### src/rtl/fp_div_sqrt_scheduler_pkg.sv
// Shared FPU div/sqrt types: scheduler FSM state, default iteration count and
// the iterative datapath stage register layout.
package fp_div_sqrt_scheduler_pkg;

   localparam int DIVSQRT_ITER_CYCLES = 26;
   localparam int DIVSQRT_QUO_W       = DIVSQRT_ITER_CYCLES;

   typedef enum logic [1:0] {
      DS_IDLE = 2'd0,
      DS_RUN  = 2'd1,
      DS_DONE = 2'd2
   } ds_state_e;

   typedef struct packed {
      logic                     is_sqrt;
      logic [DIVSQRT_QUO_W-1:0] quo;
      logic [DIVSQRT_QUO_W+1:0] rem;
   } divsqrt_stage_t;

   // Index/counter width that stays at least one bit for degenerate sizes.
   function automatic int cnt_width(input int n);
      return (n > 1) ? $clog2(n) : 1;
   endfunction

endpackage

### src/rtl/fp_rr_arbiter.sv
// Round-robin arbiter: one-hot grant starting from the index after the last
// accepted grant; the pointer only moves when en_i confirms the grant.
module fp_rr_arbiter
   import fp_div_sqrt_scheduler_pkg::*;
#(
   parameter int N     = 2,
   parameter int IDX_W = cnt_width(N)
) (
   input  logic             clk,
   input  logic             rst,
   input  logic [N-1:0]     req_i,
   input  logic             en_i,
   output logic [N-1:0]     gnt_o,
   output logic [IDX_W-1:0] gnt_idx_o
);

   logic [IDX_W-1:0] ptr_q;
   logic [IDX_W-1:0] ptr_d;
   logic             found;

   always_comb begin
      gnt_o     = '0;
      gnt_idx_o = '0;
      found     = 1'b0;
      for (int off = 0; off < N; off++) begin
         for (int i = 0; i < N; i++) begin
            if (!found && req_i[i] && (i == (int'(ptr_q) + off) % N)) begin
               found     = 1'b1;
               gnt_o[i]  = 1'b1;
               gnt_idx_o = IDX_W'(i);
            end
         end
      end
   end

   always_comb begin
      ptr_d = '0;
      if (int'(gnt_idx_o) != N - 1) begin
         ptr_d = gnt_idx_o + 1'b1;
      end
   end

   always_ff @(posedge clk) begin
      if (rst) begin
         ptr_q <= '0;
      end else if (en_i && found) begin
         ptr_q <= ptr_d;
      end
   end

endmodule

### src/rtl/fp_div_sqrt_scheduler.sv
// Shares one iterative div/sqrt datapath among NUM_REQ requesters.
// Optional RSD_FPU_DIVSQRT_EARLY_OUT_EN: special-operand ops skip the iterations.
module fp_div_sqrt_scheduler
   import fp_div_sqrt_scheduler_pkg::*;
#(
   parameter int NUM_REQ     = 2,
   parameter int ITER_CYCLES = DIVSQRT_ITER_CYCLES,
   parameter int TAG_W       = 6
) (
   input  logic                          clk,
   input  logic                          rst,
   input  logic [NUM_REQ-1:0]            req_valid,
   input  logic [NUM_REQ-1:0]            req_is_sqrt,
   input  logic [NUM_REQ*TAG_W-1:0]      req_tag,
   input  logic [NUM_REQ-1:0]            req_special,
   output logic [NUM_REQ-1:0]            req_ready,
   output logic                          dp_start,
   output logic                          dp_is_sqrt,
   output logic                          dp_step,
   input  logic                          flush,
   output logic                          res_valid,
   output logic [cnt_width(NUM_REQ)-1:0] res_owner,
   output logic [TAG_W-1:0]              res_tag,
   input  logic                          res_ready
);

   localparam int OWN_W = cnt_width(NUM_REQ);
   localparam int CNT_W = cnt_width(ITER_CYCLES);

   ds_state_e        state_q;
   logic [CNT_W-1:0] cnt_q;
   logic [OWN_W-1:0] owner_q;
   logic [TAG_W-1:0] tag_q;
   logic             sqrt_q;

   logic [NUM_REQ-1:0] gnt;
   logic [OWN_W-1:0]   gnt_idx;
   logic               grant_en;
   logic [TAG_W-1:0]   sel_tag;
   logic               sel_sqrt;
   logic               sel_special;
   logic               early_out;

   // Grants happen only from IDLE; flush and reset both veto a grant.
   assign grant_en = (state_q == DS_IDLE) && (|req_valid) && !flush && !rst;

   fp_rr_arbiter #(
      .N     (NUM_REQ),
      .IDX_W (OWN_W)
   ) u_arb (
      .clk       (clk),
      .rst       (rst),
      .req_i     (req_valid),
      .en_i      (grant_en),
      .gnt_o     (gnt),
      .gnt_idx_o (gnt_idx)
   );

   always_comb begin
      sel_tag     = '0;
      sel_sqrt    = 1'b0;
      sel_special = 1'b0;
      for (int i = 0; i < NUM_REQ; i++) begin
         if (gnt[i]) begin
            sel_tag     = req_tag[i*TAG_W +: TAG_W];
            sel_sqrt    = req_is_sqrt[i];
            sel_special = req_special[i];
         end
      end
   end

`ifdef RSD_FPU_DIVSQRT_EARLY_OUT_EN
   assign early_out = sel_special;
`else
   logic unused_special;
   assign early_out      = 1'b0;
   assign unused_special = ^{req_special, sel_special};
`endif

   always_ff @(posedge clk) begin
      if (rst) begin
         state_q <= DS_IDLE;
         cnt_q   <= '0;
         owner_q <= '0;
         tag_q   <= '0;
         sqrt_q  <= 1'b0;
      end else begin
         case (state_q)
            DS_IDLE: begin
               if (grant_en) begin
                  owner_q <= gnt_idx;
                  tag_q   <= sel_tag;
                  sqrt_q  <= sel_sqrt;
                  cnt_q   <= CNT_W'(ITER_CYCLES - 1);
                  state_q <= early_out ? DS_DONE : DS_RUN;
               end
            end
            DS_RUN: begin
               // Flush wins over expiry; the counter saturates at zero.
               if (flush) begin
                  state_q <= DS_IDLE;
               end else if (cnt_q == '0) begin
                  state_q <= DS_DONE;
               end else begin
                  cnt_q <= cnt_q - 1'b1;
               end
            end
            DS_DONE: begin
               if (flush || res_ready) begin
                  state_q <= DS_IDLE;
               end
            end
            default: state_q <= DS_IDLE;
         endcase
      end
   end

   assign req_ready  = grant_en ? gnt : '0;
   assign dp_start   = grant_en;
   assign dp_is_sqrt = rst ? 1'b0 : (grant_en ? sel_sqrt : sqrt_q);
   assign dp_step    = (state_q == DS_RUN) && !flush && !rst;
   assign res_valid  = (state_q == DS_DONE) && !flush && !rst;
   assign res_owner  = rst ? '0 : owner_q;
   assign res_tag    = rst ? '0 : tag_q;

endmodule

### config.mk
export PLATFORM = asap7
export DESIGN_NAME = fp_div_sqrt_scheduler
export DESIGN_NICKNAME = d
export VERILOG_FILES = /design/src/rtl/fp_div_sqrt_scheduler_pkg.sv /design/src/rtl/fp_rr_arbiter.sv /design/src/rtl/fp_div_sqrt_scheduler.sv
export SDC_FILE = /design/constraint.sdc
export NUM_CORES = 1
export LEC_CHECK = 0
export CAP_MARGIN = 20
export CORE_UTILIZATION = 23
export CORNER = BC
export CTS_CLUSTER_DIAMETER = 8
export DETAILED_ROUTE_END_ITERATION = 6
export DONT_BUFFER_PORTS = 1
export PLACE_DENSITY = 0.38
export SETUP_SLACK_MARGIN = 30.0
export SLEW_MARGIN = 30
export SYNTH_ARGS = -nofsm -noshare
export SYNTH_HDL_FRONTEND = slang
export SYNTH_SLANG_ARGS = --single-unit
### constraint.sdc
# times in ps, capacitances in fF
create_clock -name clk -period 480 [get_ports clk]
set_input_delay 144 -clock clk [delete_from_list [all_inputs] [get_ports clk]]
set_output_delay 144 -clock clk [all_outputs]
set_load 0.5 [all_outputs]
# Word level (Yosys, flattened, before mapping)
# Cells that the tools add are included.
totals:
  reg_bits: 16
  input_bits: 22
  out_inout_bits: 13
  wordCells: 76
classes:
  add_sub_neg: 3
  eq_ne: 8
  mux: 28
  n_bitwise: 1
  reduce_logical: 30
ops:
  columns: ["operator", "n"]
  rows:
  - ["zero test 32 bit", 2]
  - ["2-to-1 mux 6 bit", 3]
  - ["logical AND 1 bit", 15]
  - ["2-to-1 mux 1 bit", 15]
  - ["2-to-1 mux 5 bit", 3]
  - ["2-to-1 mux 2 bit", 5]
  - ["case mux 5 bit (2 select lines)", 1]
  - ["inequality test 2 bit, second input constant", 4]
  - ["case mux 2 bit (3 select lines)", 1]
  - ["zero test 1 bit", 5]
  - ["zero test 5 bit", 1]
  - ["subtractor 5 x 1 -> 5 bit, second input constant", 1]
  - ["AND reduction 4 bit", 1]
  - ["inequality test 3 bit, second input constant", 1]
  - ["AND reduction 3 bit", 1]
  - ["adder 1 bit, second input constant", 2]
  - ["== test 2 x 1 -> 1 bit, second input constant", 1]
  - ["== test 2 bit, first input constant", 1]
  - ["== test 2 bit, second input constant", 1]
  - ["zero test 2 bit", 1]
  - ["AND reduction 2 bit", 1]
  - ["nonzero test 2 bit", 1]
  - ["OR reduction 2 bit", 1]
  - ["AND 1 bit, first input constant", 1]
  - ["logical OR 1 bit", 1]

# Longest topological paths before layout
# Gate-level depths: netlist (run 1).
depth:
  word_depth: 18
  mapped_depth: 5
  depth_no_buf: 5

# Hierarchy
# Synthesis (run 1) repeated with hierarchy kept, for this count alone.
hier_totals:
  cells_unflattened: 102
  area_unflattened_um2: 12.612
modules_own_cells:
  columns: ["module", "n_inst", "cells_per_inst", "area_each_um2", "seq_area_each_um2"]
  rows:
  - ["fp_div_sqrt_scheduler", 1, 93, 11.635, 4.374]
  - ["fp_rr_arbiter", 1, 9, 0.977, 0.292]

# Worst setup path after synthesis (run 1)
# Ideal clock, no wire load.
synth_path:
  path_kind: "input to output"
  start: "in req_valid[0]"
  end: "out dp_is_sqrt"
  arrival_time_ps: 244.7
  required_ps: 336.0
  path_slack_ps: 91.3
  path_stages: 5
  path_buffers: 1
  path_cell_list: "NOR2x1 OR5x1 INVx1 BUFx3 OA211x2"
synth_via:
  elab_cells_between_ends: 24
  cone_classes: "mux: 10; reduce/logical: 14"
synth_rtl:
  columns: ["item", "line_no", "source"]
  rows:
  - ["start: declaration", "fp_div_sqrt_scheduler.sv:12", "input logic [NUM_REQ-1:0] req_valid,"]
  - ["OR reduction 2 bit", "fp_div_sqrt_scheduler.sv:45", "assign grant_en = (state_q == DS_IDLE) && (|req_valid) && !flush && !rst;"]
  - ["logical AND 1 bit (3 in a row)", "fp_div_sqrt_scheduler.sv:45", null]
  - ["named net dp_start", "fp_div_sqrt_scheduler.sv:17", "output logic dp_start,"]
  - ["2-to-1 mux 1 bit", null, null]
  - ["2-to-1 mux 1 bit", "fp_div_sqrt_scheduler.sv:120", "assign dp_is_sqrt = rst ? 1'b0 : (grant_en ? sel_sqrt : sqrt_q);"]
  - ["end: declaration", "fp_div_sqrt_scheduler.sv:18", "output logic dp_is_sqrt,"]
# The timed path passes the listed nets, and every way through them passes these cells.

# Worst setup path after layout (run 1)
# Ends and elaborated chain as after synthesis.

==> reports/qor.csv, run 1 <==
stage;metric;value;unit
clocking;Worst-path clk slew;20;ps
clocking;Clock Latency Late Sink;32;ps
setup_path;Arr. time, crit path;261;ps
floorplanning;Core Region;50.4;um^2
cells_and_area;commonest non-fill, non-tap cells in the layout;DFFHQNx1 (16), INVx1 (13), NOR2x1 (11);
sta;part of the cycle the worst path needs;84.3;%
detailed_routing;DRT iter0 DRCs;27;
synthesis;Syn Inst Count;93;
place;Placement Cell Area;13.2;um^2
cells_and_area;final net count;116;
global_routing;vias in the first global route;849;
detailed_routing;Routed Antenna Nets;0;
cells_and_area;final core occ;26.6;%
detailed_routing;DRT Wirelength;262;um
place;Buffers on Ports;0;
clocking;setup bufs post-CTS;0;
global_routing;gr ovfl total;0;
setup_path;CP max-delay cell;OR5x1;
run;max-cap violations;0;
cells_and_area;leading cell type in the layout, fill and taps excluded;DFFHQNx1;
cells_and_area;area of the multi-input gates;6.34;um^2
setup_path;Worst Setup End Kind;output pin;
synthesis;area fraction of the dominant cell type after synthesis;38.8;%
detailed_routing;per-cell routed wire length;1.82;um
setup_path;critical path's largest stage delay;46;ps
power;PD cells;7250;mW/mm^2
synthesis;Cell Area, Synth;12.0;um^2
global_routing;gr usage total;3.80;%
synthesis;dominant cells by area after synthesis;DFFHQNx1 (39%), AO221x1 (11%), NOR2x1 (8.0%), OA211x2 (7.8%), INVx1 (4.7%);
synthesis;Syn Nets;115;
sta;Final WS setup;75.3;ps
setup_path;CP Class;input pin to output pin;
clocking;CTS max path bufs;2;
worst_hold_path;Hold Crit Class;register to register;
global_routing;largest net degree at the start of global routing;14;
floorplanning;IO Pins;35;
global_routing;first-pass GRT wire length;400;um
setup_path;CP cell instances;NOR2x1 -> OR5x1 -> INVx1 -> OA211x2;
power;Worst IR Drop VDD;1.28;mV
floorplanning;die height;9.23;um
sta;max_slew headroom;82.1;%
sta;Period minus WS final;405;ps
clocking;Root Buffer;BUFx2;
cells_and_area;Area growth, synth to finish;11.4;%
clocking;hold_buf cts;0;
cells_and_area;antenna cells;0;
detailed_routing;Detailed Routing Iterations Pass 1;4;
sta;Worst Skew;1.64;ps
power;Leak Pwr;6.69;nW
sta;worst slew pin tran;57.4;ps
sta;Final setup violation count;0;
sta;RSZ-0062 raised after global routing;no;
cells_and_area;Reg area;4.67;um^2
sta;Slew Viols, Final;0;
place;worst slack, placed;72.7;ps
synthesis;post-synthesis sequential area ratio;38.8;%
place;Final GP Congestion;0.499;
synthesis;mean area per synthesized cell;0.129;um^2
clocking;CTS HTree Levels;1;
synthesis;Syn. warnings;1;
detailed_routing;# DRC;0;
cells_and_area;share of cells above drive strength 1;20.7;%
floorplanning;total die area;85.2;um^2
setup_path;CP Data Required Time;336;ps
setup_path;crit path max fanout;12;
detailed_routing;routed vias;854;
cells_and_area;# fillers;243;
cells_and_area;post-route cell area;13.4;um^2
synthesis;cell taking the most area after synthesis;DFFHQNx1;
sta;max frequency;2470;MHz
clocking;clk sinks;16;
sta;Hold Fails Final Rpt;0;
floorplanning;Die Wd;9.23;um
synthesis;Yosys cell types;23;
setup_path;Worst setup SP type;input pin;
sta;TNS Setup;0;ps
run_status;status;complete, no violations;
clocking;cts bufs inserted;3;
floorplanning;starting density of the core;23.9;%
clocking;CTS tree;built;
detailed_routing;via-per-instance ratio;5.93;
clocking;cts repair resizes;0;
synthesis;post-synthesis register bit count;16;
place;Final HPWL DP;203;um
floorplanning;Rows;26;
routing by layer:
metal	share of wire [%]	wire length, um	vias to the layer above	track usage, %
M6	0	0	0	0
M4	12	32	23	2.33
M1	-	-	334	-
M3	38	100	51	6.11
M2	42	110	446	8.68
M7	0	0	-	0
M5	7.3	19	0	1.69
area by class of cell:
class	count	area share, %
multi-input cells	59	47.3
flip-flops and latches	16	34.8
well taps	52	11.3
inverters	13	4.24
clock buffers	3	1.63
repair buffers	1	0.653
metrics by stage:
step / cells / power [mW] / hold WS [ps]
after floorplan: 93 / 0.0749 / 43.1
after global placement: 141 / 0.0751 / 44.6
after detailed placement: 141 / 0.0751 / 44.4
after CTS: 144 / 0.0982 / 45.2
after global routing: 144 / 0.100 / 46.8
final: 144 / 0.0971 / 44.3
cells by family after synthesis:
family,after synthesis,synth area share [%]
AOI/OAI and AO/OA,27,28.0
buffers and inverters,18,8.48
DFF,16,38.8
and+or+nand+nor,32,24.7
cell usage after synthesis (all sizes together):
cell / n
AND2: 3
OA211: 8
DFFHQN: 16
OR3: 3
AND4: 1
AND5: 1
BUF: 5
OAI21: 2
NOR2: 11
OR5: 1
AO21: 2
INV: 13
NAND2: 3
OR2: 1
NAND3: 1
AOI21: 2
AND3: 5
AO221: 9
OR4: 2
AOI211: 1
OA21: 3
power breakdown:
part	switching (mW)	total [mW]	leakage [nW]	internal, mW
sequential	0.00276	0.0577	2.60	0.0549
combinational	0.00764	0.0153	3.96	0.00765
clock	0.0156	0.0241	0.130	0.00855
worst paths after layout:
path              slack (ps)  cells after the start                  endpoint                      from
setup / recovery          75                      4                dp_is_sqrt              req_valid[0]
hold reg to reg           44                      1  u_arb.ptr_q$_SDFFE_PP0P_  u_arb.ptr_q$_SDFFE_PP0P_
setup reg to reg         296                      5      owner_q$_SDFFE_PP0P_   state_q[0]$_SDFFE_PP0P_
hold / removal            44                      1  u_arb.ptr_q$_SDFFE_PP0P_  u_arb.ptr_q$_SDFFE_PP0P_
worst max-delay path: cells and delay by family:
family / cells / cell delay, ps
simple gates: 2 / 51
buf+inv: 1 / 36
compound gates: 1 / 28
registers in the layout (all words and copies together) (netlist names):
signal and count:
cnt_q 5, owner_q 1, sqrt_q 1, state_q 2, tag_q 6, u_arb.ptr_q 1
Note: power is estimated with default switching activity, not from simulation.
==> run 2, diff against run 1 <==
- clock period: 480 -> 393 ps (I/O delays scaled with it)
==> reports/qor.csv, run 2 (synthesized netlist as in run 1, its figures left out) <==
stage;metric;value;unit;change
run_status;status;complete, no violations;;
setup_path;Worst setup SP type;input pin;;
sta;Hold Fails Final Rpt;0;;unchanged
detailed_routing;Detailed Routing Iterations Pass 1;2;;-2
place;worst slack, placed;44.2;ps;-28.5 ps
sta;Final setup violation count;0;;unchanged
global_routing;vias in the first global route;844;;-0.59%
setup_path;WP buf/inv;2;;+1
worst_hold_path;hold path startpoint;u_arb.ptr_q$_SDFFE_PP0P_;;
sta;worst slew pin tran;56.7;ps;-0.752 ps
clocking;clk sinks;16;;unchanged
clocking;Worst-path clk slew;23;ps;+3 ps
detailed_routing;DRT iter0 DRCs;23;;-15%
cells_and_area;leading cell type in the layout, fill and taps excluded;DFFHQNx1;;
clocking;CTS max path bufs;2;;unchanged
global_routing;largest net degree at the start of global routing;14;;unchanged
cells_and_area;share of cells above drive strength 1;22.3;%;+1.7 points
floorplanning;IO Pins;35;;unchanged
cells_and_area;max FFs per register;6;;unchanged
setup_path;crit path max fanout;8;;-4
floorplanning;total die area;85.2;um^2;unchanged
setup_path;CP max-delay cell;OR5x1;;
sta;max frequency;2880;MHz;
cells_and_area;final net count;117;;+0.86%
power;Sequential Power Share;55.4;%;-4.0 points
power;PD cells;9340;mW/mm^2;+29%
setup_path;CP Launch Point;req_valid[0];;
sta;max_slew headroom;82.3;%;+0.24 points
setup_path;Reg-to-Reg Start;state_q[0]$_SDFFE_PP0P_;;
sta;TNS Setup;0;ps;unchanged
detailed_routing;DRT Wirelength;265;um;+1.1%
worst_hold_path;Hold Crit Class;register to register;;
place;DP Cell Count;142;;+0.71%
detailed_routing;Routed Antenna Nets;0;;unchanged
setup_path;CP cell instances;NOR2x1 -> OR5x1 -> INVx1 -> BUFx3 -> AND2x2;;
power;internal power;0.0931;mW;+31%
setup_path;critical path's largest stage delay;46;ps;about the same
clocking;Root Buffer;BUFx2;;
cells_and_area;Finished Layout Cells;146;;+1.4%
power;Tot Pwr;0.127;mW;+31%
cells_and_area;Top Registers;tag_q x6, cnt_q x5, state_q x2;;
power;clock network power share;29.5;%;+4.7 points
global_routing;gr usage total;3.86;%;+0.060 points
cells_and_area;commonest non-fill, non-tap cells in the layout;DFFHQNx1 (16), INVx1 (13), NOR2x1 (11);;
cells_and_area;Reg area;4.67;um^2;unchanged
clocking;CTS HTree Levels;1;;unchanged
detailed_routing;# DRC;0;;unchanged
cells_and_area;# fillers;240;;-1.2%
cells_and_area;Biggest register;tag_q;;
setup_path;delay-heaviest family, CP;simple AND/OR/NAND/NOR gates;;
power;sw frac;26.7;%;-0.050 points
detailed_routing;per-cell routed wire length;1.82;um;-0.24%
clocking;CTS tree;built;;
global_routing;first-pass GRT wire length;405;um;+1.3%
power;NetSw;0.0339;mW;+31%
sta;part of the cycle the worst path needs;88.5;%;
cells_and_area;final core occ;27.0;%;+0.40 points
clocking;hold_buf cts;0;;unchanged
clocking;setup bufs post-CTS;0;;unchanged
place;Final HPWL DP;207;um;+1.9%
detailed_routing;via-per-instance ratio;5.90;;-0.45%
run;max-cap violations;0;;unchanged
sta;Worst Skew;2.40;ps;+0.753 ps
sta;Final WS setup;45.3;ps;-30.0 ps
place;Final GP Congestion;0.507;;+1.6%
cells_and_area;antenna cells;0;;unchanged
sta;Slew Viols, Final;0;;unchanged
place;Buffers on Ports;0;;unchanged
global_routing;gr ovfl total;0;;unchanged
clocking;Clock Latency Late Sink;33;ps;about the same
floorplanning;die height;9.23;um;unchanged
setup_path;CP Data Required Time;275;ps;-61 ps
sta;RSZ-0062 raised after global routing;no;;
floorplanning;Die Wd;9.23;um;unchanged
setup_path;Arr. time, crit path;230;ps;-31 ps
floorplanning;Core Region;50.4;um^2;unchanged
power;Leak Pwr;6.85;nW;+2.4%
sta;Period minus WS final;348;ps;
floorplanning;Rows;26;;unchanged
clocking;cts bufs inserted;3;;unchanged
detailed_routing;routed vias;862;;+0.94%
power;Logic pwr share;15.1;%;-0.6 points
clocking;cts repair resizes;0;;unchanged
cells_and_area;Area growth, synth to finish;13.1;%;
power;Worst IR Drop VDD;1.57;mV;+23%
setup_path;CP Class;input pin to output pin;;
cells_and_area;area of the multi-input gates;6.34;um^2;unchanged
setup_path;Worst Setup End Kind;output pin;;
floorplanning;starting density of the core;23.9;%;unchanged
run 2: cell count changes in the layout (fill, tap and decap cells not counted):
cell    change
BUFx4f      +1
BUFx3       +1
run 2: power groups by stage:
stage | Sequential (mW) | Clock [mW] | Combinational [mW]
6_report | 0.0704 | 0.0375 | 0.0191
3_5_place_dp | 0.0729 | 0 | 0.0193
2_1_floorplan | 0.0725 | 0 | 0.0189
3_3_place_gp | 0.0729 | 0 | 0.0192
5_1_grt | 0.0707 | 0.0399 | 0.0203
4_1_cts | 0.0704 | 0.0385 | 0.0194
run 2: area by class of cell:
type,instances,share of cell area [%]
Sequential cell,16,34.3
Clock buffer,4,2.47
Inverter,13,4.18
Tap cell,52,11.1
Timing Repair Buffer,2,1.29
Multi-Input combinational cell,59,46.6
run 2: final timing paths:
kind / endpoint / slack (ps) / depth (start not counted)
setup reg to reg: tag_q[4]$_SDFFE_PP0P_ / 211 / 5
setup / recovery: req_ready[0] / 45 / 5
hold / removal: u_arb.ptr_q$_SDFFE_PP0P_ / 45 / 1
hold reg to reg: u_arb.ptr_q$_SDFFE_PP0P_ / 45 / 1
run 2: layer usage:
metal / GRT usage (%) / up-vias / routed length [um]
M7: 0 / - / 0
M6: 0 / 0 / 0
M5: 1.64 / 0 / 19
M4: 2.38 / 23 / 25
M3: 6.26 / 51 / 100
M2: 8.83 / 451 / 120
M1: - / 337 / -
run 2: metrics by stage:
stage | cell area, um^2 | hold slack (ps)
CTS | 13.6 | 45.5
finish | 13.6 | 45.0
detailed placement | 13.3 | 44.4
global placement | 13.3 | 44.6
global route | 13.6 | 47.1
floorplan | 12.0 | 43.1
run 2: worst reg2reg max path: stages (launching register included):
cell and delay (ps):
DFFHQNx1 47, INVx1 15, OR5x1 45, BUFx3 26, AO221x1 24, OA211x2 25
==> run 3, diff against run 2 <==
- SYNTH_HIERARCHICAL: not set -> 1
- SYNTH_MINIMUM_KEEP_SIZE: not set -> 0
==> reports/qor.csv, run 3 <==
stage;metric;value;unit;change
run_status;status;complete, no violations;;
cells_and_area;final net count;127;;+8.5%
setup_path;crit path max fanout;9;;+1
worst_hold_path;Hold Path End;cnt_q[4]$_SDFFE_PP0P_;;
synthesis;mean area per synthesized cell;0.124;um^2;-4.4%
setup_path;Worst Setup End Kind;output pin;;
place;worst slack, placed;56.5;ps;+12.3 ps
floorplanning;IO Pins;35;;unchanged
synthesis;area fraction of the dominant cell type after synthesis;37.0;%;-1.8 points
detailed_routing;# DRC;0;;unchanged
clocking;Root Buffer;BUFx2;;
cells_and_area;Finished Layout Cells;158;;+8.2%
synthesis;most common cell in the synthesized netlist;DFFHQNx1;;
setup_path;Arr. time, crit path;216;ps;-14 ps
place;Placement Cell Area;14.0;um^2;+5.5%
synthesis;Cell Area, Synth;12.6;um^2;+4.9%
clocking;Worst-path clk slew;23;ps;about the same
clocking;Clock Latency Late Sink;33;ps;about the same
detailed_routing;per-cell routed wire length;1.77;um;-2.7%
sta;part of the cycle the worst path needs;84.9;%;-3.6 points
detailed_routing;Routed Antenna Nets;0;;unchanged
floorplanning;Die Wd;9.40;um;+1.9%
setup_path;CP max-delay cell;OR5x1;;
synthesis;Syn. warnings;33;;+32
clocking;CTS HTree Levels;1;;unchanged
cells_and_area;share of cells above drive strength 1;29.8;%;+7.5 points
place;DP Cell Count;154;;+8.5%
sta;Final WS setup;59.3;ps;+14.0 ps
synthesis;asr flop ratio synth;0;%;unchanged
cells_and_area;max FFs per register;6;;unchanged
cells_and_area;antenna cells;0;;unchanged
sta;Slew Viols, Final;0;;unchanged
setup_path;worst flop-to-flop path endpoint;u_arb/ptr_q$_SDFFE_PP0P_;;
cells_and_area;Top Registers;tag_q x6, cnt_q x5, state_q x2;;
synthesis;post-synthesis sequential area ratio;37.0;%;-1.8 points
cells_and_area;Area growth, synth to finish;13.6;%;
place;Final HPWL DP;217;um;+5.1%
cells_and_area;post-route cell area;14.3;um^2;+5.4%
detailed_routing;top layer in use;M5;;
sta;max frequency;3000;MHz;+4.2%
synthesis;cell taking the most area after synthesis;DFFHQNx1;;
clocking;cts repair resizes;0;;unchanged
detailed_routing;DRT iter0 DRCs;36;;+57%
floorplanning;starting density of the core;23.6;%;-0.30 points
floorplanning;total die area;88.4;um^2;+3.8%
synthesis;post-synthesis register bit count;16;;unchanged
global_routing;first-pass GRT wire length;436;um;+7.7%
synthesis;dominant cells by area after synthesis;DFFHQNx1 (37%), OA211x2 (9.2%), NOR2x1 (7.6%), AO221x1 (6.9%), INVx1 (5.2%);;
floorplanning;Core Region;53.5;um^2;+6.2%
detailed_routing;DRT Wirelength;279;um;+5.3%
clocking;CTS tree;built;;
sta;max_slew headroom;82.8;%;+0.46 points
power;Leak Pwr;7.62;nW;+11%
sta;worst slew pin tran;55.2;ps;-1.47 ps
setup_path;r2r worst-path depth;6;;+1
setup_path;CP cell instances;NOR2x1 -> OR5x1 -> INVx1 -> OA211x2;;
cells_and_area;leading cell type in the layout, fill and taps excluded;DFFHQNx1;;
worst_hold_path;Hold Crit Class;register to register;;
floorplanning;Rows;27;;+3.8%
sta;RSZ-0062 raised after global routing;no;;
worst_hold_path;worst hold path cell count;2;;+1
detailed_routing;M2 wire length;101;um;-16%
place;Buffers on Ports;0;;unchanged
synthesis;ys flop type;DFFHQNx1;;
setup_path;Worst setup SP type;input pin;;
floorplanning;die height;9.40;um;+1.9%
synthesis;commonest cells in the netlist;DFFHQNx1 (16), INVx1 (15), NOR2x1 (11);;
setup_path;CP Launch Point;req_valid[0];;
clocking;clk sinks;16;;unchanged
sta;Hold Fails Final Rpt;0;;unchanged
global_routing;largest net degree at the start of global routing;15;;+1
synthesis;Yosys cell types;22;;-4.3%
sta;Worst Skew;2.31;ps;-0.0850 ps
detailed_routing;via-per-instance ratio;5.75;;-2.6%
cells_and_area;final core occ;26.8;%;-0.21 points
place;Final GP Congestion;0.485;;-4.4%
detailed_routing;routed vias;909;;+5.5%
global_routing;gr ovfl total;0;;unchanged
global_routing;gr usage total;3.98;%;+0.12 points
setup_path;CP Data Required Time;275;ps;about the same
detailed_routing;M4 WL;17;um;-32%
power;PD cells;8910;mW/mm^2;-4.6%
synthesis;Syn Inst Count;102;;+9.7%
clocking;hold_buf cts;0;;unchanged
setup_path;critical path's largest stage delay;38;ps;-7 ps
worst_hold_path;hold path startpoint;cnt_q[4]$_SDFFE_PP0P_;;
global_routing;vias in the first global route;955;;+13%
setup_path;CP Class;input pin to output pin;;
synthesis;Syn Nets;124;;+7.8%
power;Worst IR Drop VDD;1.50;mV;-4.8%
run;max-cap violations;0;;unchanged
clocking;cts bufs inserted;3;;unchanged
cells_and_area;commonest non-fill, non-tap cells in the layout;DFFHQNx1 (16), INVx1 (15), NOR2x1 (11);;
setup_path;Reg-to-Reg Start;state_q[0]$_SDFFE_PP0P_;;
sta;Final setup violation count;0;;unchanged
clocking;setup bufs post-CTS;0;;unchanged
cells_and_area;Biggest register;tag_q;;
detailed_routing;Detailed Routing Iterations Pass 1;4;;+2
sta;Period minus WS final;334;ps;-14.0 ps
setup_path;worst reg2reg setup slack;203;ps;-7 ps
clocking;CTS max path bufs;2;;unchanged
detailed_routing;M3 routed WL;132;um;+32%
sta;TNS Setup;0;ps;unchanged
-- run 3: cell types whose count changed in the layout (fill, tap and decap cells not counted), moves of 2 or more --
| cell | change |
|---|---|
| AND2x2 | +4 |
| AO21x1 | +2 |
| AO221x1 | -3 |
| AOI221x1 | +2 |
| INVx1 | +2 |
| INVx2 | +2 |
| OA211x2 | +2 |
| OAI21x1 | -2 |
| OR3x1 | -2 |
-- run 3: worst max path at each step --
| stage | end | slack, ps | cells past startpoint |
|---|---|---|---|
| finish | dp_is_sqrt | 59 | 4 |
| global placement | dp_is_sqrt | 57 | 4 |
| detailed placement | dp_is_sqrt | 56 | 4 |
| floorplan | dp_is_sqrt | 46 | 7 |
| CTS | dp_is_sqrt | 56 | 4 |
| global route | dp_is_sqrt | 53 | 4 |
-- run 3: cell families after synthesis --
| kind of cell | count (synthesis) | synth area share [%] |
|---|---|---|
| AND/OR/NAND/NOR | 35 | 25.1 |
| AO/OA/AOI/OAI | 29 | 28.2 |
| buffers and inverters | 22 | 9.71 |
| flip-flops | 16 | 37.0 |
-- run 3: layout make-up --
| cell class | count | area (um^2) |
|---|---|---|
| well taps | 54 | 1.57 |
| inverters | 17 | 0.773 |
| clock buffers | 4 | 0.335 |
| fillers | 263 | 39.2 |
| repair buffers | 3 | 0.262 |
| multi-input cells | 64 | 6.72 |
| flip-flops and latches | 16 | 4.67 |
-- run 3: where the power goes --
| group | internal [mW] | switching (mW) |
|---|---|---|
| logic | 0.0105 | 0.00968 |
| clock network | 0.0165 | 0.0217 |
| registers | 0.0660 | 0.00327 |
-- run 3: per-layer routing --
layer  global-route usage (%)  vias to the layer above
M7                          0                        -
M2                       7.59                      462
M3                       7.92                       57
M1                          -                      361
M4                       1.30                       29
M6                          0                        0
M5                       2.63                        0
-- run 3: critical path: cells and delay by family --
kind,cells,cell delay [ps]
AOI/OAI and AO/OA,1,26
buffers and inverters,1,26
and+or+nand+nor,2,45
-- run 3: through the flow --
step | total power, mW | hold slack (ps)
2_1_floorplan | 0.0912 | 45.7
3_3_place_gp | 0.0920 | 47.8
3_5_place_dp | 0.0922 | 47.9
4_1_cts | 0.128 | 48.5
5_1_grt | 0.132 | 51.0
6_report | 0.128 | 48.3
